Note: the PDK is modified. The flow below ran on ASAP7 with modified .lib files, in which the cells' delays, pin capacitances and power were randomly rescaled. The results are therefore not those of the original ASAP7. The other PDK files (.lef, .gds, wire RC) are unchanged.

===== config.mk =====
export PLATFORM = asap7
export DESIGN_NAME = prio_vector_capture
export DESIGN_NICKNAME = d
export VERILOG_FILES = /design/src/rtl/prio_vector_capture.sv
export SDC_FILE = /design/constraint.sdc
export NUM_CORES = 1
export LEC_CHECK = 0
export BC_NLDM_LIB_FILES = /design/modified/asap7sc7p5t_AO_RVT_FF_nldm_211120.lib /design/modified/asap7sc7p5t_INVBUF_RVT_FF_nldm_220122.lib /design/modified/asap7sc7p5t_OA_RVT_FF_nldm_211120.lib /design/modified/asap7sc7p5t_SIMPLE_RVT_FF_nldm_211120.lib /design/modified/asap7sc7p5t_SEQ_RVT_FF_nldm_220123.lib
export BUFFER_PORTS_ARGS = -buffer_cell BUFx2_ASAP7_75t_R
export CORE_ASPECT_RATIO = 0.5
export CORE_MARGIN = 1
export CORE_UTILIZATION = 34
export CORNER = BC
export CTS_CLUSTER_SIZE = 14
export DETAILED_ROUTE_END_ITERATION = 7
export GPL_TIMING_DRIVEN = 0
export HOLD_SLACK_MARGIN = 10.0
export PLACE_DENSITY_LB_ADDON = 0.15
export SETUP_SLACK_MARGIN = 50.0
export SLEW_MARGIN = 0
export SYNTH_ARGS = -nofsm -noshare
export SYNTH_HDL_FRONTEND = slang
export SYNTH_SLANG_ARGS = --single-unit

===== constraint.sdc =====
# times in ps, capacitances in fF
create_clock -name clk -period 190 [get_ports clk]
set_clock_uncertainty 15 [all_clocks]
set_input_delay 38 -clock clk [delete_from_list [all_inputs] [get_ports clk]]
set_output_delay 38 -clock clk [all_outputs]
set_load 2 [all_outputs]

===== src/rtl/prio_vector_capture.sv =====
// rtl/prio_vector_capture.sv - qualifies 8-line priority encoder outputs into a held interrupt vector
// Two-flop synchronises the encoder, debounces the winning code, presents it over valid/ack.
module prio_vector_capture #(
   parameter int unsigned STABLE_CYCLES = 3,
   parameter logic [7:0]  VEC_BASE      = 8'h20
) (
   input  logic       clk,
   input  logic       rst,
   input  logic       enable,
   input  logic       A2,
   input  logic       A1,
   input  logic       A0,
   input  logic       GS,
   input  logic       EO,
   output logic       EI_n,
   output logic [7:0] vec,
   output logic       vec_valid,
   input  logic       ack,
   output logic       missed,
   input  logic       clr_missed,
   output logic       idle
);

   localparam logic [3:0] STABLE = 4'(STABLE_CYCLES);

   typedef enum logic [1:0] {IDLE, QUALIFY, PRESENT, RELEASE} stateT;

   stateT      state;
   logic [2:0] s1Code, s2Code, cand, missCand;
   logic       s1Gs, s2Gs, s1Eo, s2Eo;
   logic [3:0] count, missCount, missNext;
   logic       watching, missHit;

   // Second qualifier: watches for a different request while one is already held
   always_comb begin
      missNext = 4'd1;
      if (missCount != 4'd0 && s2Code == missCand)
         missNext = (missCount == STABLE) ? STABLE : missCount + 4'd1;
      watching = (state == PRESENT || state == RELEASE) && !s2Gs && enable && (s2Code != cand);
      missHit  = watching && (missNext == STABLE);
   end

   always_ff @(posedge clk) begin
      if (rst) begin
         s1Code    <= 3'd0;
         s2Code    <= 3'd0;
         s1Gs      <= 1'b1;
         s2Gs      <= 1'b1;
         s1Eo      <= 1'b1;
         s2Eo      <= 1'b1;
         state     <= IDLE;
         cand      <= 3'd0;
         count     <= 4'd0;
         missCand  <= 3'd0;
         missCount <= 4'd0;
         vec       <= VEC_BASE;
         vec_valid <= 1'b0;
         missed    <= 1'b0;
         idle      <= 1'b0;
         EI_n      <= 1'b1;
      end else begin
         s1Code <= {A2, A1, A0};
         s1Gs   <= GS;
         s1Eo   <= EO;
         s2Code <= s1Code;
         s2Gs   <= s1Gs;
         s2Eo   <= s1Eo;

         EI_n <= ~enable;
         idle <= !s2Eo && s2Gs;

         if (watching) begin
            missCand  <= s2Code;
            missCount <= missNext;
         end else begin
            missCount <= 4'd0;
         end

         if (missHit)
            missed <= 1'b1;
         else if (clr_missed)
            missed <= 1'b0;

         case (state)
            IDLE: begin
               if (!s2Gs && enable) begin
                  cand  <= s2Code;
                  count <= 4'd1;
                  if (STABLE == 4'd1) begin
                     vec       <= VEC_BASE + {5'b0, s2Code};
                     vec_valid <= 1'b1;
                     state     <= PRESENT;
                  end else begin
                     state <= QUALIFY;
                  end
               end
            end
            QUALIFY: begin
               if (s2Gs || !enable) begin
                  count <= 4'd0;
                  state <= IDLE;
               end else if (s2Code != cand) begin
                  cand  <= s2Code;
                  count <= 4'd1;
               end else if (count + 4'd1 == STABLE) begin
                  count     <= STABLE;
                  vec       <= VEC_BASE + {5'b0, cand};
                  vec_valid <= 1'b1;
                  state     <= PRESENT;
               end else begin
                  count <= count + 4'd1;
               end
            end
            PRESENT: begin
               if (ack && vec_valid) begin
                  vec_valid <= 1'b0;
                  state     <= RELEASE;
               end
            end
            RELEASE: begin
               // Hold off until the accepted level request is withdrawn
               if (s2Gs || s2Code != cand)
                  state <= IDLE;
            end
            default: state <= IDLE;
         endcase
      end
   end

endmodule


===== asap7_excerpts/config.mk =====
# Excerpt of asap7/config.mk
# The design's config.mk overrides what is set with ?=.
export DONT_USE_CELLS          = *x1p*_ASAP7* *xp*_ASAP7*
export DONT_USE_CELLS          += SDF* ICG*
export MIN_ROUTING_LAYER       ?= M2
export MIN_CLK_ROUTING_LAYER   ?= M4
export MAX_ROUTING_LAYER       ?= M7

===== asap7_excerpts/tech.lef =====
# Excerpt of asap7/lef/asap7_tech_1x_201209.lef
LAYER M1
  TYPE ROUTING ;
  DIRECTION VERTICAL ;
  PITCH 0.036 ;
  WIDTH 0.018 ;
END M1
LAYER M2
  TYPE ROUTING ;
  DIRECTION HORIZONTAL ;
  WIDTH 0.018 ;
  PITCH 0.045 0.036 ;
END M2
LAYER M3
  TYPE ROUTING ;
  DIRECTION VERTICAL ;
  PITCH 0.036 ;
  WIDTH 0.018 ;
END M3
LAYER M4
  TYPE ROUTING ;
  DIRECTION HORIZONTAL ;
  PITCH 0.048 ;
  WIDTH 0.024 ;
END M4
LAYER M5
  TYPE ROUTING ;
  DIRECTION VERTICAL ;
  PITCH 0.048 ;
  WIDTH 0.024 ;
END M5
LAYER M6
  TYPE ROUTING ;
  DIRECTION HORIZONTAL ;
  PITCH 0.064 ;
  WIDTH 0.032 ;
END M6
LAYER M7
  TYPE ROUTING ;
  DIRECTION VERTICAL ;
  PITCH 0.064 ;
  WIDTH 0.032 ;
  TYPE ROUTING ;
  DIRECTION VERTICAL ;
END M7
# Excerpt of asap7/lef/asap7sc7p5t_28_R_1x_220121a.lef
SITE asap7sc7p5t
  CLASS CORE ;
  SIZE 0.054 BY 0.270 ;
END asap7sc7p5t

===== asap7_excerpts/setRC.tcl =====
# Excerpt of asap7/setRC.tcl
# kohm/um and fF/um, for estimates until the routed wires are extracted.
set_layer_rc -layer M2 -resistance 4.62311E-02 -capacitance 1.84542E-01
set_layer_rc -layer M3 -resistance 3.63251E-02 -capacitance 1.53955E-01
set_layer_rc -layer M4 -resistance 2.03083E-02 -capacitance 1.89434E-01
set_layer_rc -layer M5 -resistance 1.93005E-02 -capacitance 1.71593E-01
set_layer_rc -layer M6 -resistance 1.18619E-02 -capacitance 1.76146E-01
set_layer_rc -layer M7 -resistance 1.25311E-02 -capacitance 1.47030E-01
set_wire_rc -signal -resistance 3.23151E-02 -capacitance 1.73323E-01
set_wire_rc -clock -resistance 5.13971E-02 -capacitance 1.44549E-01

===== asap7_excerpts/modified/cells.lib =====
/* modified .lib: these are not the original PDK's values */
/* Excerpt of the modified library that the flow read. It holds, for a selection of cell families,
   the type with the most instances after synthesis of the first run. Some cells of the worst setup
   path after layout of the first run are included. Some of that path's arcs have their delay table,
   with only the index points near the path's slews and loads. Where several tables fit an arc's
   edges, the slowest sets its delay; tables that set no delay on this path are left out. The other
   tables are samples, cut to their first index points. All files have the units and conditions of
   the first. Other cells, attributes and tables are omitted. */
/* /design/modified/asap7sc7p5t_AO_RVT_FF_nldm_211120.lib (modified) */
library (asap7sc7p5t_AO_RVT_FF_nldm_211120) {
  delay_model : table_lookup;
  capacitive_load_unit (1,ff);
  leakage_power_unit : "1pW";
  time_unit : "1ps";
  voltage_unit : "1V";
  nom_voltage : 0.77;
  lu_table_template (delay_template_7x7_x1) {
    variable_1 : input_net_transition;
    variable_2 : total_output_net_capacitance;
  }
  cell (AOI211x1_ASAP7_75t_R) {
    area : 0.17496;
    leakage_power () {
      value : 92.3918;
    }
    pin (Y) {
      direction : output;
      function : "(!A1 * !B * !C) + (!A2 * !B * !C)";
      max_capacitance : 46.08;
      timing () {
        related_pin : "A1";
        timing_sense : negative_unate;
        timing_type : combinational;
        cell_rise (delay_template_7x7_x1) {
          index_1 ("5, 10");
          index_2 ("0.72, 1.44");
          values ( \
            "5.39092, 6.93398", \
            "5.97934, 7.52948" \
          );
        }
      }
    }
    pin (A1) {
      direction : input;
      capacitance : 0.906612;
      rise_capacitance : 0.898029;
      fall_capacitance : 0.906612;
    }
    pin (A2) {
      direction : input;
      capacitance : 0.98703;
      rise_capacitance : 0.971375;
      fall_capacitance : 0.98703;
    }
    pin (B) {
      direction : input;
      capacitance : 0.965322;
      rise_capacitance : 0.949174;
      fall_capacitance : 0.965322;
    }
    pin (C) {
      direction : input;
      capacitance : 1.04908;
      rise_capacitance : 1.04908;
      fall_capacitance : 1.04745;
    }
  }
}
/* /design/modified/asap7sc7p5t_INVBUF_RVT_FF_nldm_220122.lib (modified) */
library (asap7sc7p5t_INVBUF_RVT_FF_nldm_211120) {
  lu_table_template (delay_template_7x7_x1) {
    variable_1 : input_net_transition;
    variable_2 : total_output_net_capacitance;
  }
  cell (BUFx2_ASAP7_75t_R) {
    area : 0.0729;
    leakage_power () {
      value : 158.301;
    }
    pin (Y) {
      direction : output;
      function : "A";
      max_capacitance : 92.16;
    }
    pin (A) {
      direction : input;
      capacitance : 0.484715;
      rise_capacitance : 0.484715;
      fall_capacitance : 0.484433;
    }
  }
  cell (BUFx6f_ASAP7_75t_R) {
    area : 0.1458;
    pin (Y) {
      direction : output;
      function : "A";
      max_capacitance : 184.32;
      timing () {
        related_pin : "A";
        timing_sense : positive_unate;
        timing_type : combinational;
        cell_fall (delay_template_7x7_x1) {
          index_1 ("5, 10, 20");
          index_2 ("2.88, 5.76");
          values ( \
            "8.16347, 9.3051", \
            "9.35557, 10.4889", \
            "11.5084, 12.6593" \
          );
        }
      }
    }
    pin (A) {
      direction : input;
      capacitance : 1.11985;
      rise_capacitance : 1.11985;
      fall_capacitance : 1.11688;
    }
  }
  cell (INVx1_ASAP7_75t_R) {
    area : 0.04374;
    leakage_power () {
      value : 47.6197;
    }
    pin (Y) {
      direction : output;
      function : "!A";
      max_capacitance : 46.08;
      timing () {
        related_pin : "A";
        timing_sense : negative_unate;
        timing_type : combinational;
        cell_rise (delay_template_7x7_x1) {
          index_1 ("5, 10, 20");
          index_2 ("0.72, 1.44");
          values ( \
            "4.73622, 6.5371", \
            "6.08402, 8.07062", \
            "7.99143, 10.6302" \
          );
        }
      }
    }
    pin (A) {
      direction : input;
      capacitance : 0.724739;
      rise_capacitance : 0.724699;
      fall_capacitance : 0.724739;
    }
  }
}
/* /design/modified/asap7sc7p5t_OA_RVT_FF_nldm_211120.lib (modified) */
library (asap7sc7p5t_OA_RVT_FF_nldm_211120) {
  lu_table_template (delay_template_7x7_x1) {
    variable_1 : input_net_transition;
    variable_2 : total_output_net_capacitance;
  }
  power_lut_template (power_template_7x7_x1) {
    variable_1 : input_transition_time;
    variable_2 : total_output_net_capacitance;
  }
  cell (OA211x2_ASAP7_75t_R) {
    area : 0.11664;
    leakage_power () {
      value : 197.766;
    }
    pin (Y) {
      direction : output;
      function : "(A1 * B * C) + (A2 * B * C)";
      max_capacitance : 92.16;
      timing () {
        related_pin : "B";
        timing_sense : positive_unate;
        timing_type : combinational;
        when : "(A1 * !A2 * C)";
        cell_rise (delay_template_7x7_x1) {
          index_1 ("5, 10");
          index_2 ("1.44, 2.88");
          values ( \
            "16.3879, 18.7444", \
            "17.2239, 19.5796" \
          );
        }
      }
      internal_power () {
        related_pin : "C";
        when : "(!A1 * A2 * B)";
        rise_power (power_template_7x7_x1) {
          index_1 ("5, 10");
          index_2 ("1.44, 2.88");
          values ( \
            "0.268477, 0.275495", \
            "0.265987, 0.272768" \
          );
        }
      }
    }
    pin (A1) {
      direction : input;
      capacitance : 0.492461;
      rise_capacitance : 0.488341;
      fall_capacitance : 0.492461;
    }
    pin (A2) {
      direction : input;
      capacitance : 0.519081;
      rise_capacitance : 0.518761;
      fall_capacitance : 0.519081;
    }
    pin (B) {
      direction : input;
      capacitance : 0.397685;
      rise_capacitance : 0.397685;
      fall_capacitance : 0.391565;
    }
    pin (C) {
      direction : input;
      capacitance : 0.407008;
      rise_capacitance : 0.407008;
      fall_capacitance : 0.399619;
    }
  }
}
/* /design/modified/asap7sc7p5t_SIMPLE_RVT_FF_nldm_211120.lib (modified) */
library (asap7sc7p5t_SIMPLE_RVT_FF_nldm_250407) {
  lu_table_template (delay_template_7x7) {
    variable_1 : input_net_transition;
    variable_2 : total_output_net_capacitance;
  }
  power_lut_template (power_template_7x7) {
    variable_1 : input_transition_time;
    variable_2 : total_output_net_capacitance;
  }
  cell (AND2x2_ASAP7_75t_R) {
    area : 0.08748;
    cell_leakage_power : 139.826;
    leakage_power () {
      value : 139.826;
    }
    pin (Y) {
      direction : output;
      function : "(A * B)";
      max_capacitance : 92.16;
      timing () {
        related_pin : "A";
        timing_sense : positive_unate;
        timing_type : combinational;
        cell_rise (delay_template_7x7) {
          index_1 ("5, 10, 20");
          index_2 ("1.44, 2.88");
          values ( \
            "12.4608, 14.5945", \
            "13.2926, 15.4242", \
            "14.7769, 16.9198" \
          );
        }
      }
    }
    pin (A) {
      direction : input;
      capacitance : 0.452422;
      rise_capacitance : 0.452422;
      fall_capacitance : 0.443389;
    }
    pin (B) {
      direction : input;
      capacitance : 0.461609;
      rise_capacitance : 0.460911;
      fall_capacitance : 0.461609;
    }
  }
  cell (NAND2x1_ASAP7_75t_R) {
    area : 0.08748;
    cell_leakage_power : 110.264;
    leakage_power () {
      value : 110.264;
    }
    pin (Y) {
      direction : output;
      function : "(!A) + (!B)";
      max_capacitance : 46.08;
      timing () {
        related_pin : "B";
        timing_sense : negative_unate;
        timing_type : combinational;
        cell_rise (delay_template_7x7) {
          index_1 ("10, 20, 40, 80");
          index_2 ("0.72, 1.44");
          values ( \
            "6.08702, 7.73478", \
            "7.83604, 10.0152", \
            "10.3972, 13.2522", \
            "14.2347, 17.994" \
          );
        }
      }
      internal_power () {
        related_pin : "B";
        rise_power (power_template_7x7) {
          index_1 ("5, 10");
          index_2 ("0.72, 1.44");
          values ( \
            "0.287481, 0.31431", \
            "0.2622, 0.285476" \
          );
        }
      }
    }
    pin (A) {
      direction : input;
      capacitance : 1.18688;
      rise_capacitance : 1.18688;
      fall_capacitance : 1.14984;
    }
    pin (B) {
      direction : input;
      capacitance : 1.1886;
      rise_capacitance : 1.18683;
      fall_capacitance : 1.1886;
    }
  }
  cell (NOR2x1_ASAP7_75t_R) {
    area : 0.08748;
    cell_leakage_power : 72.0205;
    leakage_power () {
      value : 72.0205;
    }
    pin (Y) {
      direction : output;
      function : "(!A * !B)";
      max_capacitance : 46.08;
      timing () {
        related_pin : "A";
        timing_sense : negative_unate;
        timing_type : combinational;
        cell_rise (delay_template_7x7) {
          index_1 ("5, 10, 20");
          index_2 ("0.72, 1.44, 2.88");
          values ( \
            "4.11866, 5.26536, 7.50816", \
            "4.85846, 6.04176, 8.29578", \
            "5.81156, 7.22238, 9.72696" \
          );
        }
      }
    }
    pin (A) {
      direction : input;
      capacitance : 1.24196;
      rise_capacitance : 1.20013;
      fall_capacitance : 1.24196;
    }
    pin (B) {
      direction : input;
      capacitance : 1.25878;
      rise_capacitance : 1.25878;
      fall_capacitance : 1.25654;
    }
  }
  cell (OR3x1_ASAP7_75t_R) {
    area : 0.08748;
    cell_leakage_power : 112.85;
    leakage_power () {
      value : 112.85;
    }
    pin (Y) {
      direction : output;
      function : "(A) + (B) + (C)";
      max_capacitance : 46.08;
      timing () {
        related_pin : "C";
        timing_sense : positive_unate;
        timing_type : combinational;
        cell_fall (delay_template_7x7) {
          index_1 ("5, 10");
          index_2 ("0.72, 1.44");
          values ( \
            "19.7481, 22.3152", \
            "20.6325, 23.1986" \
          );
        }
      }
    }
    pin (A) {
      direction : input;
      capacitance : 0.68638;
      rise_capacitance : 0.68638;
      fall_capacitance : 0.68509;
    }
    pin (B) {
      direction : input;
      capacitance : 0.643846;
      rise_capacitance : 0.631533;
      fall_capacitance : 0.643846;
    }
    pin (C) {
      direction : input;
      capacitance : 0.678581;
      rise_capacitance : 0.664821;
      fall_capacitance : 0.678581;
    }
  }
  cell (TIEHIx1_ASAP7_75t_R) {
    area : 0.04374;
    cell_leakage_power : 1.6951;
    leakage_power () {
      value : 1.6951;
    }
    pin (H) {
      direction : output;
      function : "1";
    }
  }
  cell (XOR2x2_ASAP7_75t_R) {
    area : 0.16038;
    cell_leakage_power : 219.231;
    leakage_power () {
      value : 219.231;
    }
    pin (Y) {
      direction : output;
      function : "(A * !B) + (!A * B)";
      max_capacitance : 92.16;
      timing () {
        related_pin : "B";
        timing_sense : positive_unate;
        timing_type : combinational;
        when : "!A";
        cell_fall (delay_template_7x7) {
          index_1 ("5, 10, 20");
          index_2 ("1.44, 2.88");
          values ( \
            "15.2024, 17.2898", \
            "16.1707, 18.2569", \
            "18.0573, 20.1419" \
          );
        }
      }
    }
    pin (A) {
      direction : input;
      capacitance : 1.20495;
      rise_capacitance : 1.11165;
      fall_capacitance : 1.20495;
    }
    pin (B) {
      direction : input;
      capacitance : 1.30891;
      rise_capacitance : 1.30891;
      fall_capacitance : 1.30099;
    }
  }
}
/* /design/modified/asap7sc7p5t_SEQ_RVT_FF_nldm_220123.lib (modified) */
library (asap7sc7p5t_SEQ_RVT_FF_nldm_220123) {
  lu_table_template (delay_template_7x7) {
    variable_1 : input_net_transition;
    variable_2 : total_output_net_capacitance;
  }
  power_lut_template (passive_power_template_7x1) {
    variable_1 : input_transition_time;
  }
  cell (DFFHQNx1_ASAP7_75t_R) {
    area : 0.2916;
    leakage_power () {
      value : 253.173;
    }
    pin (QN) {
      direction : output;
      function : "IQN";
      max_capacitance : 46.08;
    }
    pin (CLK) {
      direction : input;
      capacitance : 0.443708;
      rise_capacitance : 0.439832;
      fall_capacitance : 0.443708;
      internal_power () {
        when : "(!D * !QN)";
        fall_power (passive_power_template_7x1) {
          index_1 ("5, 10");
          values ( \
            "0.693441, 0.687844" \
          );
        }
      }
    }
    pin (D) {
      direction : input;
      capacitance : 0.528147;
      rise_capacitance : 0.528147;
      fall_capacitance : 0.526368;
    }
    ff (IQN,IQNN) {
      clocked_on : "CLK";
      next_state : "!D";
    }
  }
  cell (DFFHQNx2_ASAP7_75t_R) {
    area : 0.30618;
    pin (QN) {
      direction : output;
      function : "IQN";
      max_capacitance : 92.16;
      timing () {
        related_pin : "CLK";
        timing_sense : non_unate;
        timing_type : rising_edge;
        cell_fall (delay_template_7x7) {
          index_1 ("10, 20");
          index_2 ("1.44, 2.88");
          values ( \
            "30.6758, 33.6976", \
            "32.6991, 35.7204" \
          );
        }
      }
    }
    pin (CLK) {
      direction : input;
      capacitance : 0.443665;
      rise_capacitance : 0.439803;
      fall_capacitance : 0.443665;
    }
    pin (D) {
      direction : input;
      capacitance : 0.52832;
      rise_capacitance : 0.52832;
      fall_capacitance : 0.526517;
    }
    ff (IQN,IQNN) {
      clocked_on : "CLK";
      next_state : "!D";
    }
  }
}

The following results are with the modified .lib, not the original.
Yosys cells after proc, flatten, opt, wreduce, memory -nomap -nowiden
Cells that the tools add are included.
{"block": "op_classes", "eq_ne": 17, "muxes": 25, "bitwise_logic": 4, "n_addsub": 3, "n_reduce_logical": 25}
{"operator": "$mux W4", "n": 6}
{"operator": "$eq A4 B2 Y1 const B", "n": 3}
{"operator": "$mux W2", "n": 6}
{"operator": "$ne A2 B2 Y1 const B", "n": 5}
{"operator": "$reduce_and A5 Y1", "n": 2}
{"operator": "$mux W3", "n": 3}
{"operator": "$add A4 B1 Y4 const B", "n": 2}
{"operator": "$logic_and A1 B1 Y1", "n": 8}
{"operator": "$pmux W2 S4", "n": 1}
{"operator": "$pmux W4 S2", "n": 1}
{"operator": "$reduce_and A4 Y1", "n": 2}
{"operator": "$add A6 B3 Y7 const A", "n": 1}
{"operator": "$mux W1", "n": 6}
{"operator": "$ne A3 B3 Y1 const B", "n": 2}
{"operator": "$pmux W3 S2", "n": 1}
{"operator": "$reduce_bool A2 Y1", "n": 3}
{"operator": "$eq A2 B2 Y1 const B", "n": 2}
{"operator": "$ne A2 B1 Y1 const B", "n": 2}
{"operator": "$not A1 Y1", "n": 4}
{"operator": "$reduce_bool A4 Y1", "n": 1}
{"operator": "$eq A3 B3 Y1", "n": 1}
{"operator": "$logic_not A1 Y1", "n": 3}
{"operator": "$logic_or A1 B1 Y1", "n": 3}
{"operator": "$ne A3 B3 Y1", "n": 1}
{"operator": "5 further kinds", "n": 5}
{"block": "word_totals", "out_inout_bits": 12, "register_bits": 38, "word_cells": 90, "in_bits": 10}

Logic depth before layout (Yosys ltp)
Gate-level depths: netlist of the first run.
{"block": "logic_depth", "word_depth": 7, "ltp_mapped": 7, "mapped_depth_nobuf": 5}

Worst setup path before layout of the first run
OpenSTA, ideal clock, no wires.
{"block": "synth_timing", "path_kind": "flip-flop to flip-flop", "start": "reg s2Code[0]", "end": "reg vec[1]", "slack_ps": 20.3, "arrival_time_ps": 143.6, "n_path_buf": 1, "setup_time_ps": 11.1, "path_stages_with_launch": 7, "required_time_ps": 163.9, "synth_period_minus_slack_ps": 169.7, "path_cell_list": "DFFHQNx1 > XOR2x2 > OR3x1 > BUFx6f > OR4x2 > NAND2x1 > OA211x2"}
{"block": "synth_via", "elab_chain_len": 3}
{"element": "from (decl)", "line": "29", "source": "logic [2:0] s1Code, s2Code, cand, missCand;"}
{"element": "from (signal assigned)", "line": "65", "source": "s2Code <= s1Code;"}
{"element": "$ne A3 B3 Y1", "line": "102", "source": "end else if (s2Code != cand) begin"}
{"element": "$not A1 Y1 (no source line)"}
{"element": "$reduce_and A4 Y1 (no source line)"}
{"element": "to (signal assigned)", "line": "90", "source": "vec <= VEC_BASE + {5'b0, s2Code};"}
{"element": "to (signal assigned)", "line": "107", "source": "vec <= VEC_BASE + {5'b0, cand};"}
{"element": "to (decl)", "line": "16", "source": "output logic [7:0] vec,"}
No other way between the ends.
A chain may end at the register's enable or synchronous reset.

Worst setup path in the final report of the first run
{"block": "layout_timing", "start": "reg s2Code[0]", "end": "reg vec[0]"}
Same word-level chain as after synthesis.

Use of the excerpt's cells after synthesis of the first run
{"cell": "DFFHQNx1", "n": 33, "area_um2": 9.623}
{"cell": "INVx1", "n": 23, "area_um2": 1.006}
{"cell": "NAND2x1", "n": 14, "area_um2": 1.225}
{"cell": "BUFx2", "n": 13, "area_um2": 0.948}
{"cell": "OR3x1", "n": 12, "area_um2": 1.050}
{"cell": "OA211x2", "n": 11, "area_um2": 1.283}
{"cell": "AND2x2", "n": 7, "area_um2": 0.612}
{"cell": "NOR2x1", "n": 6, "area_um2": 0.525}
{"cell": "XOR2x2", "n": 5, "area_um2": 0.802}
{"cell": "BUFx6f", "n": 3, "area_um2": 0.437}
{"cell": "AOI211x1", "n": 2, "area_um2": 0.350}
{"cell": "TIEHIx1", "n": 1, "area_um2": 0.044}
{"cell": "types not in the excerpt (15)", "n": 36, "area_um2": 4.053}
{"cell": "total", "n": 166, "area_um2": 21.957}

Slew, load and delay along the final worst setup path of the first run
Extracted parasitics: loads include the wires, and delays are computed at the effective capacitance, not at the whole load.
{"block": "layout_path_start", "path_kind": "flip-flop to flip-flop", "launch_clk_at_ps": 27.0}
{"cell": "DFFHQNx2", "pins": "CLK to QN", "edge_in_out": "rise to fall", "wire_delay_in_ps": 0.0, "in_slew_ps": 10.3, "load_cap_fF": 2.74, "cell_delay_ps": 33.3}
{"cell": "XOR2x2", "pins": "B to Y", "edge_in_out": "fall to fall", "wire_delay_in_ps": 0.5, "in_slew_ps": 15.4, "load_cap_fF": 0.81, "cell_delay_ps": 16.3}
{"cell": "OR3x1", "pins": "C to Y", "edge_in_out": "fall to fall", "wire_delay_in_ps": 0.1, "in_slew_ps": 5.6, "load_cap_fF": 1.26, "cell_delay_ps": 21.7}
{"cell": "BUFx6f", "pins": "A to Y", "edge_in_out": "fall to fall", "wire_delay_in_ps": 0.1, "in_slew_ps": 11.3, "load_cap_fF": 1.96, "cell_delay_ps": 9.2}
{"cell": "OR4x2", "pins": "B to Y", "edge_in_out": "fall to fall", "wire_delay_in_ps": 0.1, "in_slew_ps": 3.5, "load_cap_fF": 5.97, "cell_delay_ps": 37.9}
{"cell": "NAND2x1", "pins": "B to Y", "edge_in_out": "fall to rise", "wire_delay_in_ps": 1.2, "in_slew_ps": 25.1, "load_cap_fF": 0.64, "cell_delay_ps": 8.2}
{"cell": "OA211x2", "pins": "B to Y", "edge_in_out": "rise to rise", "wire_delay_in_ps": 0.0, "in_slew_ps": 8.8, "load_cap_fF": 0.57, "cell_delay_ps": 15.6}
{"block": "layout_path_end", "arrival_time_ps": 171.3, "required_time_ps": 196.7, "slack_ps": 25.4}

The following results are with the modified .lib, not the original.
==> results.tsv, run 1 <==
metric	value	unit
clk_pin_slew	10	ps
rsz0062_at_grt	true	
ff2ff_path_depth	6	
min_path_cells	3	
yosys-top-cells-area	DFFHQNx1 44%, OA211x2 5.8%, NAND2x1 5.6%	
die-height	7.68	um
startpoint_type	flip-flop	
final_area	27.6	um^2
status	completed	
nNetsFinal	228	
cap_violations	0	
synthDistinctLibCells	27	
dr.first_iter.drc_count	33	
m3_length	142	um
routabilityCongestion	0.507	
ios	22	
cts_root_buffer	BUFx4	
hold_violations	0	
tns	0	ps
grt_first_pass_wirelength	595	um
m4_length	29	um
end_kind	flip-flop	
synth.top_cell.area_share	43.8	%
grt_max_degree	11	
slew_violations	0	
yosysMostFrequentCell	DFFHQNx1	
holdCritPathClass	input pin to flip-flop	
holdPathEnd	missed	
viasPerCell	5.59	
tightestPinTransition	31.0	ps
r2r_slack	25	ps
final_antenna_net_count	0	
start_util	36.0	%
m2Wirelength	171	um
reg2reg_from	s2Code[0]	
post-route-min-period	165	ps
cp.required	197	ps
die_w	13.4	um
cts_num_sinks	33	
regToRegEndpoint	vec[0]	
fmax	6080	MHz
drc_errors	0	
first_pass_iters	2	
syn_to_final_growth	25.6	%
numCtsBuffers	5	
cts_tree	done	
fill_cells	316	
post_dp_cell_area	24.5	um^2
syn_area	22.0	um^2
grt_pass1_vias	1406	
post-route-period-util	86.6	%
wl_per_cell	1.36	um
std_cell_rows	20	
syn-instance-count	166	
yosys_warnings	1	
num_vias	1447	
power.density	18400	nW/um^2
path_max_fanout	6	
dieArea	103	um^2
grt_use_total	4.54	%
port_buffers	16	
path_class	flip-flop to flip-flop	
fin_cells	259	
core_area	60.9	um^2
min_from	rst	
antenna_cells	0	
drive_above_1_share	46.1	%
synth_flop_cell	DFFHQNx1	
clk_latency	27	ps
wl	352	um
synthTopCellsByCount	33 x DFFHQNx1, 23 x INVx1, 14 x NAND2x1	
clk_path_buf_depth	2	
place_inst	225	
p_leak	31.2	nW
power	508	uW
setup-violations-final	0	
ys_seq_elements	33	
dp_hpwl	242	um
cp.arrival	171	ps
htreeDepth	2	
seq_area_frac_synth	43.8	%
async_flop_share	0	%
peakVddDrop	6280	uV
yosysTopAreaCell	DFFHQNx1	
grt-ovfl-total	0	
slew_headroom	90.3	%
avgSynthCellArea	0.132	um^2
[sequential cells by signal, summed over array words and instances, names as in the netlist, 2 cells and up]
signal	count
count	4
missCount	4
s2Code	3
s1Code	3
state	2
cand	3
missCand	3
vec	3
[timing repair]
item	4_1_cts	5_1_grt
resized for setup	2	1
hold endpoints to repair	13	0
pin swaps	10	8
setup buffers	10	2
gates cloned	0	0
hold buffers	14	0
endpoints found under the setup margin	20	20
[report_power, final]
part / total, mW / leakage, nW / internal [mW] / switching (mW)
Sequential: 0.258 / 8.93 / 0.255 / 0.00302
Combinational: 0.0681 / 21.3 / 0.0403 / 0.0277
Clock: 0.181 / 1.06 / 0.0983 / 0.0828
Total: 0.508 / 31.2 / 0.394 / 0.114
[kinds of logic (layout without fill, tap and decap cells)]
group,count (synthesis),after routing,share of synthesized area (%)
xor+xnor,9,9,6.71
other cells,2,5,0.398
compound gates,24,24,13.3
buf+inv,39,89,10.9
simple gates,59,59,24.8
flops,33,33,43.8
[metal layers]
metal,track usage (%),share of wire [%]
M2,10.9,49
M3,7.93,40
M4,2.18,8.2
M5,1.40,2.6
M6,0,0
M7,0,0
[area by class of cell]
class / count / area [um^2] / area share [%]
Clock inverter: 1 / 0.0583 / 0.212
Sequential cell: 33 / 9.64 / 35.0
Multi-Input combinational cell: 92 / 9.91 / 36.0
Buffer: 16 / 1.39 / 5.02
Tie cell: 5 / 0.219 / 0.793
Timing Repair Buffer: 42 / 3.44 / 12.5
Inverter: 23 / 1.01 / 3.65
Clock buffer: 7 / 0.744 / 2.70
Tap cell: 40 / 1.17 / 4.23
[through the flow]
stage | util [%] | setup slack (ps) | hold slack [ps]
finish | 45.2 | 25.4 | 11.9
global route | 45.2 | 21.5 | 11.5
CTS | 44.9 | 24.3 | 11.8
detailed placement | 40.2 | 15.1 | 7.85
global placement | 40.2 | 15.7 | 7.78
floorplan | - | 22.2 | 7.49
[how the worst max path moves through the flow]
stage	to	startpoint	cells past startpoint
after detailed placement	vec[0]	s2Code[0]	6
after global placement	vec[0]	s2Code[0]	6
after global routing	vec[0]	s2Code[0]	6
after floorplan	vec[1]	s2Code[0]	6
after CTS	vec[0]	s2Code[0]	6
final	vec[0]	s2Code[0]	6
[placed cells by master (no fill, tap or decap), drive strengths merged]
| master | Yosys | final |
|---|---|---|
| AO211 | 1 | 1 |
| XNOR2 | 2 | 2 |
| AOI21 | 2 | 2 |
| OR3 | 12 | 12 |
| AOI211 | 2 | 2 |
| NAND2 | 14 | 14 |
| AND4 | 3 | 3 |
| OR2 | 3 | 3 |
| AO21 | 2 | 2 |
| DFFHQN | 33 | 33 |
| OAI21 | 3 | 3 |
| OR4 | 4 | 4 |
| OR5 | 1 | 1 |
| NOR2 | 6 | 6 |
| TIELO | 1 | 4 |
| OA211 | 11 | 11 |
| INV | 23 | 24 |
| BUF | 16 | 65 |
| AND2 | 7 | 7 |
| TIEHI | 1 | 1 |
| NOR3 | 2 | 2 |
| OA21 | 3 | 3 |
| AND3 | 7 | 7 |
| XOR2 | 7 | 7 |
[critical path, cell delays in order, from the launching register on]
cell	delay [ps]
DFFHQNx2	33
XOR2x2	16
OR3x1	22
BUFx6f	9
OR4x2	38
NAND2x1	8
OA211x2	16
Note: power is estimated with default switching activity, not from simulation.
==> inputs of run 2 (changes only) <==
==> constraint.sdc (replaced) <==
# times in ps, capacitances in fF
create_clock -name clk -period 190 [get_ports clk]
set_clock_uncertainty 15 [all_clocks]
set_input_delay 28.5 -clock clk [delete_from_list [all_inputs] [get_ports clk]]
set_output_delay 28.5 -clock clk [all_outputs]
set_load 2 [all_outputs]
The following results are with the modified .lib, not the original.
==> run 2 against run 1 <==
  * Via count is 3.9% higher
  * Register-to-register slack hardly changed
  * Sequential power hardly changed
  * Critical endpoint unchanged
  * Clock power hardly changed
  * Wire length is 1.4% higher
  * Die area stayed put
==> results.tsv, run 2 (synthesized netlist as in run 1, its figures left out) <==
metric	value	unit	change
status	completed		unchanged
cts_root_buffer	BUFx4		unchanged
use_m3	8.18	%	was 7.93%
tns	0	ps	unchanged
port_buffers	16		unchanged
multi_input_area	9.91	um^2	unchanged
reg_top3	count: 4 flops, missCount: 4 flops		unchanged
dieArea	103	um^2	unchanged
fmax	6080	MHz	about the same
power.density	18000	nW/um^2	was 18400 nW/um^2
post-route-period-util	86.6	%	about the same
worst_slack	25.5	ps	was 25.4 ps
clk_pin_slew	10	ps	about the same
final_antenna_net_count	0		unchanged
tightestPinTransition	30.9	ps	was 31.0 ps
std_cell_rows	20		unchanged
p_leak	32.2	nW	was 31.2 nW
path_cells	XOR2x2, OR3x1, BUFx6f, OR4x2, NAND2x1, OA211x2		unchanged
slew_headroom	90.4	%	was 90.3%
grt-busiest-layer	M2		unchanged
end_kind	flip-flop		unchanged
cp.required	197	ps	about the same
fill_cells	316		unchanged
dp_hpwl	242	um	unchanged
peakVddDrop	6400	uV	was 6280 uV
rsz0062_at_grt	true		unchanged
dr.first_iter.drc_count	35		was 33
first_pass_iters	3		was 2
clk_path_buf_depth	2		unchanged
grt_use_total	4.61	%	was 4.54%
startpoint	s2Code[0]		unchanged
antenna_cells	0		unchanged
endpoint	vec[0]		unchanged
core_area	60.9	um^2	unchanged
die-height	7.68	um	unchanged
cap_violations	0		unchanged
regArea	9.64	um^2	unchanged
regToRegEndpoint	vec[0]		unchanged
clk_latency	27	ps	about the same
m2_usage	11.1	%	was 10.9%
m4_usage	2.02	%	was 2.18%
slew_violations	0		unchanged
slowest_stage	OR4x2		unchanged
htreeDepth	2		unchanged
ff2ff_path_depth	6		unchanged
reg2reg_from	s2Code[0]		unchanged
utilization	46.7	%	was 45.2%
critPathMaxStageDelay	38	ps	about the same
routabilityCongestion	0.507		unchanged
ios	22		unchanged
viasPerCell	5.55		was 5.59
num_vias	1503		was 1447
nNetsFinal	240		was 228
hold_violations	0		unchanged
cts_num_sinks	33		unchanged
die_w	13.4	um	unchanged
grt_pass1_vias	1444		was 1406
holdCritPathClass	input pin to flip-flop		unchanged
final_common_cell	BUFx2		unchanged
power	513	uW	was 508 uW
cts_tree	done		unchanged
grt_first_pass_wirelength	605	um	was 595 um
cp.arrival	171	ps	about the same
drive_above_1_share	48.9	%	was 46.1%
numCtsBuffers	5		unchanged
startpoint_type	flip-flop		unchanged
path_class	flip-flop to flip-flop		unchanged
syn_to_final_growth	29.6	%	was 25.6%
start_util	36.0	%	unchanged
r2r_slack	25	ps	about the same
drc_errors	0		unchanged
wl_per_cell	1.32	um	was 1.36 um
place_ws	15.1	ps	unchanged
grt_max_degree	11		unchanged
post-route-min-period	165	ps	about the same
mostFrequentLayoutCells	55 x BUFx2, 32 x DFFHQNx1, 23 x INVx1		was 43 x BUFx2, 32 x DFFHQNx1, 23 x INVx1
grt-ovfl-total	0		unchanged
wl	357	um	was 352 um
setup-violations-final	0		unchanged
path_max_fanout	6		unchanged
run 2: cell count changes in the layout (fill, tap and decap cells not counted):
| cell | delta |
|---|---|
| BUFx2 | +12 |
run 2: per-stage QoR:
stage / cell area [um^2] / hold WS, ps / cells
floorplan: 22.2 / 7.49 / 169
global placement: 24.5 / 7.78 / 225
detailed placement: 24.5 / 7.85 / 225
CTS: 28.2 / 10.8 / 269
global route: 28.4 / 10.1 / 271
finish: 28.4 / 11.0 / 271
run 2: worst min-delay path by stage:
stage	startpoint	endpoint	slack, ps	cells past startpoint
after floorplan	s1Eo	s2Eo	7	1
after global placement	s1Eo	s2Eo	8	1
after detailed placement	s1Eo	s2Eo	8	1
after CTS	A0	s1Code[0]	11	4
after global routing	A2	s1Code[2]	10	4
final	A1	s1Code[1]	11	4
run 2: metal layers:
metal  vias to the layer above  routed length (um)
M1                         651                   -
M2                         780                 174
M3                          59                 148
M4                          13                  25
M5                           0                   7
M6                           0                   0
M7                           -                   0
run 2: worst max-delay path: cells and delay by family, from the launching register on:
family	cells	cell delay, ps
flip-flops	1	33
AO/OA/AOI/OAI	1	16
AND/OR/NAND/NOR	3	68
XOR/XNOR	1	16
buffers and inverters	1	9
run 2: final cells by class:
| type | count | share of cell area, % |
|---|---|---|
| multi-input combinational | 92 | 34.9 |
| sequential | 33 | 33.9 |
| timing repair buffer | 54 | 15.2 |
| buffer | 16 | 4.87 |
| tap | 40 | 4.10 |
| inverter | 23 | 3.54 |
| clock buffer | 7 | 2.61 |
| tie | 5 | 0.769 |
| clock inverter | 1 | 0.205 |
run 2: power breakdown:
group          internal, mW  switching [mW]
logic                0.0446          0.0288
clock network        0.0983          0.0829
registers             0.255         0.00302
run 2: what timing repair did:
action	in CTS	in global routing
hold buffers	26	0
endpoints found under the hold margin	15	0
pin swaps	10	8
setup endpoints to repair	20	20
gates resized for setup	2	1
setup buffers	10	2
==> inputs of run 3 (changes only) <==
--- a/config.mk
+++ b/config.mk
@@ -7,7 +7,7 @@
 export LEC_CHECK = 0
 export BC_NLDM_LIB_FILES = /design/modified/asap7sc7p5t_AO_RVT_FF_nldm_211120.lib /design/modified/asap7sc7p5t_INVBUF_RVT_FF_nldm_220122.lib /design/modified/asap7sc7p5t_OA_RVT_FF_nldm_211120.lib /design/modified/asap7sc7p5t_SIMPLE_RVT_FF_nldm_211120.lib /design/modified/asap7sc7p5t_SEQ_RVT_FF_nldm_220123.lib
 export BUFFER_PORTS_ARGS = -buffer_cell BUFx2_ASAP7_75t_R
-export CORE_ASPECT_RATIO = 0.5
+export CORE_ASPECT_RATIO = 1.2
 export CORE_MARGIN = 1
 export CORE_UTILIZATION = 34
 export CORNER = BC
The following results are with the modified .lib, not the original.
==> run 3 against run 2 <==
  * Combinational power is 1% higher
  * Flip-flop and latch count stayed put
  * Register-to-register slack hardly changed
  * Worst hold slack worse by 0.23 ps
  * Total power is 7.3% lower
  * Non-clock buffer count is 3 lower
  * Design area is 1.0% higher
  * Clock power is 20% lower
==> results.tsv, run 3 (synthesized netlist as in run 1, its figures left out) <==
metric	value	unit	change
viasPerCell	5.16		was 5.55
final_antenna_net_count	0		unchanged
nNetsFinal	237		was 240
intPower	363	uW	was 398 uW
regArea	9.64	um^2	unchanged
tightestPinTransition	29.7	ps	was 30.9 ps
drive_above_1_share	48.2	%	was 48.9%
routabilityCongestion	0.505		was 0.507
core_area	63.0	um^2	was 60.9 um^2
cts_root_buffer	BUFx2		was BUFx4
grt_pass1_vias	1550		was 1444
tns	0	ps	unchanged
clk_path_buf_depth	2		unchanged
port_buffers	16		unchanged
p_sw_share	23.7	%	was 22.3%
syn_to_final_growth	30.9	%	was 29.6%
power	475	uW	was 513 uW
clk_pin_slew	15	ps	was 10 ps
power_frac_comb	15.6	%	was 14.3%
dp_hpwl	257	um	was 242 um
m2Wirelength	135	um	was 174 um
fin_cells	292		was 271
r2r_slack	25	ps	about the same
multi_input_area	9.91	um^2	unchanged
cts_tree	done		unchanged
cap_violations	0		unchanged
grt_use_total	4.85	%	was 4.61%
die-height	10.8	um	was 7.68 um
drc_errors	0		unchanged
pwr-share-clk	30.2	%	was 35.3%
m3_length	175	um	was 148 um
power.density	16500	nW/um^2	was 18000 nW/um^2
cp.required	197	ps	about the same
mostFrequentLayoutCells	59 x BUFx2, 32 x DFFHQNx1, 23 x INVx1		was 55 x BUFx2, 32 x DFFHQNx1, 23 x INVx1
utilization	45.6	%	was 46.7%
post-route-period-util	86.9	%	was 86.6%
start_util	34.9	%	was 36.0%
die_w	9.34	um	was 13.4 um
startpoint_type	flip-flop		unchanged
wl	353	um	was 357 um
regToRegEndpoint	count[0]		was vec[0]
end_kind	flip-flop		unchanged
final_common_cell	BUFx2		unchanged
slew_headroom	90.7	%	was 90.4%
first_pass_iters	2		was 3
seqPwrFrac	54.1	%	was 50.4%
m4_length	28	um	was 25 um
post-route-min-period	165	ps	about the same
cts_num_sinks	33		unchanged
clk_latency	24	ps	was 27 ps
p_switching	113	uW	was 115 uW
grt-ovfl-total	0		unchanged
ff2ff_path_depth	8		was 6
min_from	ack		was A1
ios	22		unchanged
numCtsBuffers	5		unchanged
min_path_cells	3		was 4
place_inst	249		was 225
reg_top3	count: 4 flops, missCount: 4 flops		unchanged
std_cell_rows	32		was 20
setup-violations-final	0		unchanged
rsz0062_at_grt	true		unchanged
dieArea	101	um^2	was 103 um^2
path_class	flip-flop to flip-flop		unchanged
grt_first_pass_wirelength	630	um	was 605 um
antenna_cells	0		unchanged
num_vias	1508		was 1503
hold_violations	0		unchanged
cp.arrival	173	ps	was 171 ps
fill_cells	337		was 316
htreeDepth	2		unchanged
path_max_fanout	3		was 6
fmax	6050	MHz	was 6080 MHz
dr.first_iter.drc_count	40		was 35
reg2reg_from	s2Code[1]		was s2Code[0]
wl_per_cell	1.21	um	was 1.32 um
peakVddDrop	2960	uV	was 6400 uV
status	completed		unchanged
holdCritPathClass	input pin to flip-flop		unchanged
grt_max_degree	11		unchanged
p_leak	31.4	nW	was 32.2 nW
slew_violations	0		unchanged
holdPathEnd	vec_valid		was s1Code[1]
-- run 3: cell count changes in the layout (fill, tap and decap cells not counted), sizes merged --
cell,delta
BUF,-3
-- run 3: per-layer routing --
layer / vias up / global-route usage (%) / share of wire, %
M5: 0 / 1.95 / 3.7
M2: 783 / 9.19 / 38
M6: 0 / 0 / 0
M1: 645 / - / -
M3: 66 / 10.4 / 50
M4: 14 / 2.07 / 7.9
M7: - / 0 / 0
-- run 3: stage by stage --
stage | hold slack (ps) | setup WS, ps | instance area, um^2
final | 10.8 | 24.8 | 28.7
after global routing | 10.1 | 22.1 | 28.7
after CTS | 10.4 | 24.8 | 28.7
after detailed placement | 7.87 | 16.4 | 25.2
after global placement | 7.87 | 16.4 | 25.2
after floorplan | 7.49 | 22.2 | 22.2
-- run 3: power groups by stage --
stage	Clock [mW]	Combinational (mW)	Sequential, mW
floorplan	0	0.0403	0.266
global placement	0	0.0489	0.266
detailed placement	0	0.0492	0.266
CTS	0.147	0.0742	0.257
global route	0.154	0.0775	0.257
finish	0.144	0.0743	0.257
-- run 3: area by class of cell --
cell class / count / area share, %
Multi-Input combinational cell: 92 / 34.5
Sequential cell: 33 / 33.5
Timing Repair Buffer: 51 / 14.2
Tap cell: 64 / 6.49
Buffer: 16 / 4.82
Inverter: 23 / 3.50
Clock buffer: 7 / 1.93
Tie cell: 5 / 0.761
Clock inverter: 1 / 0.254
-- run 3: what timing repair did --
action	CTS	global route
gates resized for setup	2	1
setup buffers	11	0
hold buffers	24	0
setup endpoints to repair	20	20
pin swaps	14	4
hold endpoints to repair	14	0
-- run 3: how the worst max path moves through the flow --
stage                     to  slack [ps]  startpoint  cells after the start
floorplan             vec[1]          22   s2Code[0]                      6
global placement      vec[0]          16   s2Code[0]                      6
detailed placement    vec[0]          16   s2Code[0]                      6
CTS                   vec[0]          25   s2Code[1]                      7
global route          vec[2]          22   s2Code[1]                      7
finish              count[0]          25   s2Code[1]                      8
-- run 3: critical path: stages (launching register included) --
cell and delay [ps]:
DFFHQNx1 27, BUFx6f 10, XOR2x1 13, OR3x1 22, BUFx6f 9, BUFx3 9
OA211x2 18, OR3x1 18, OA211x2 21
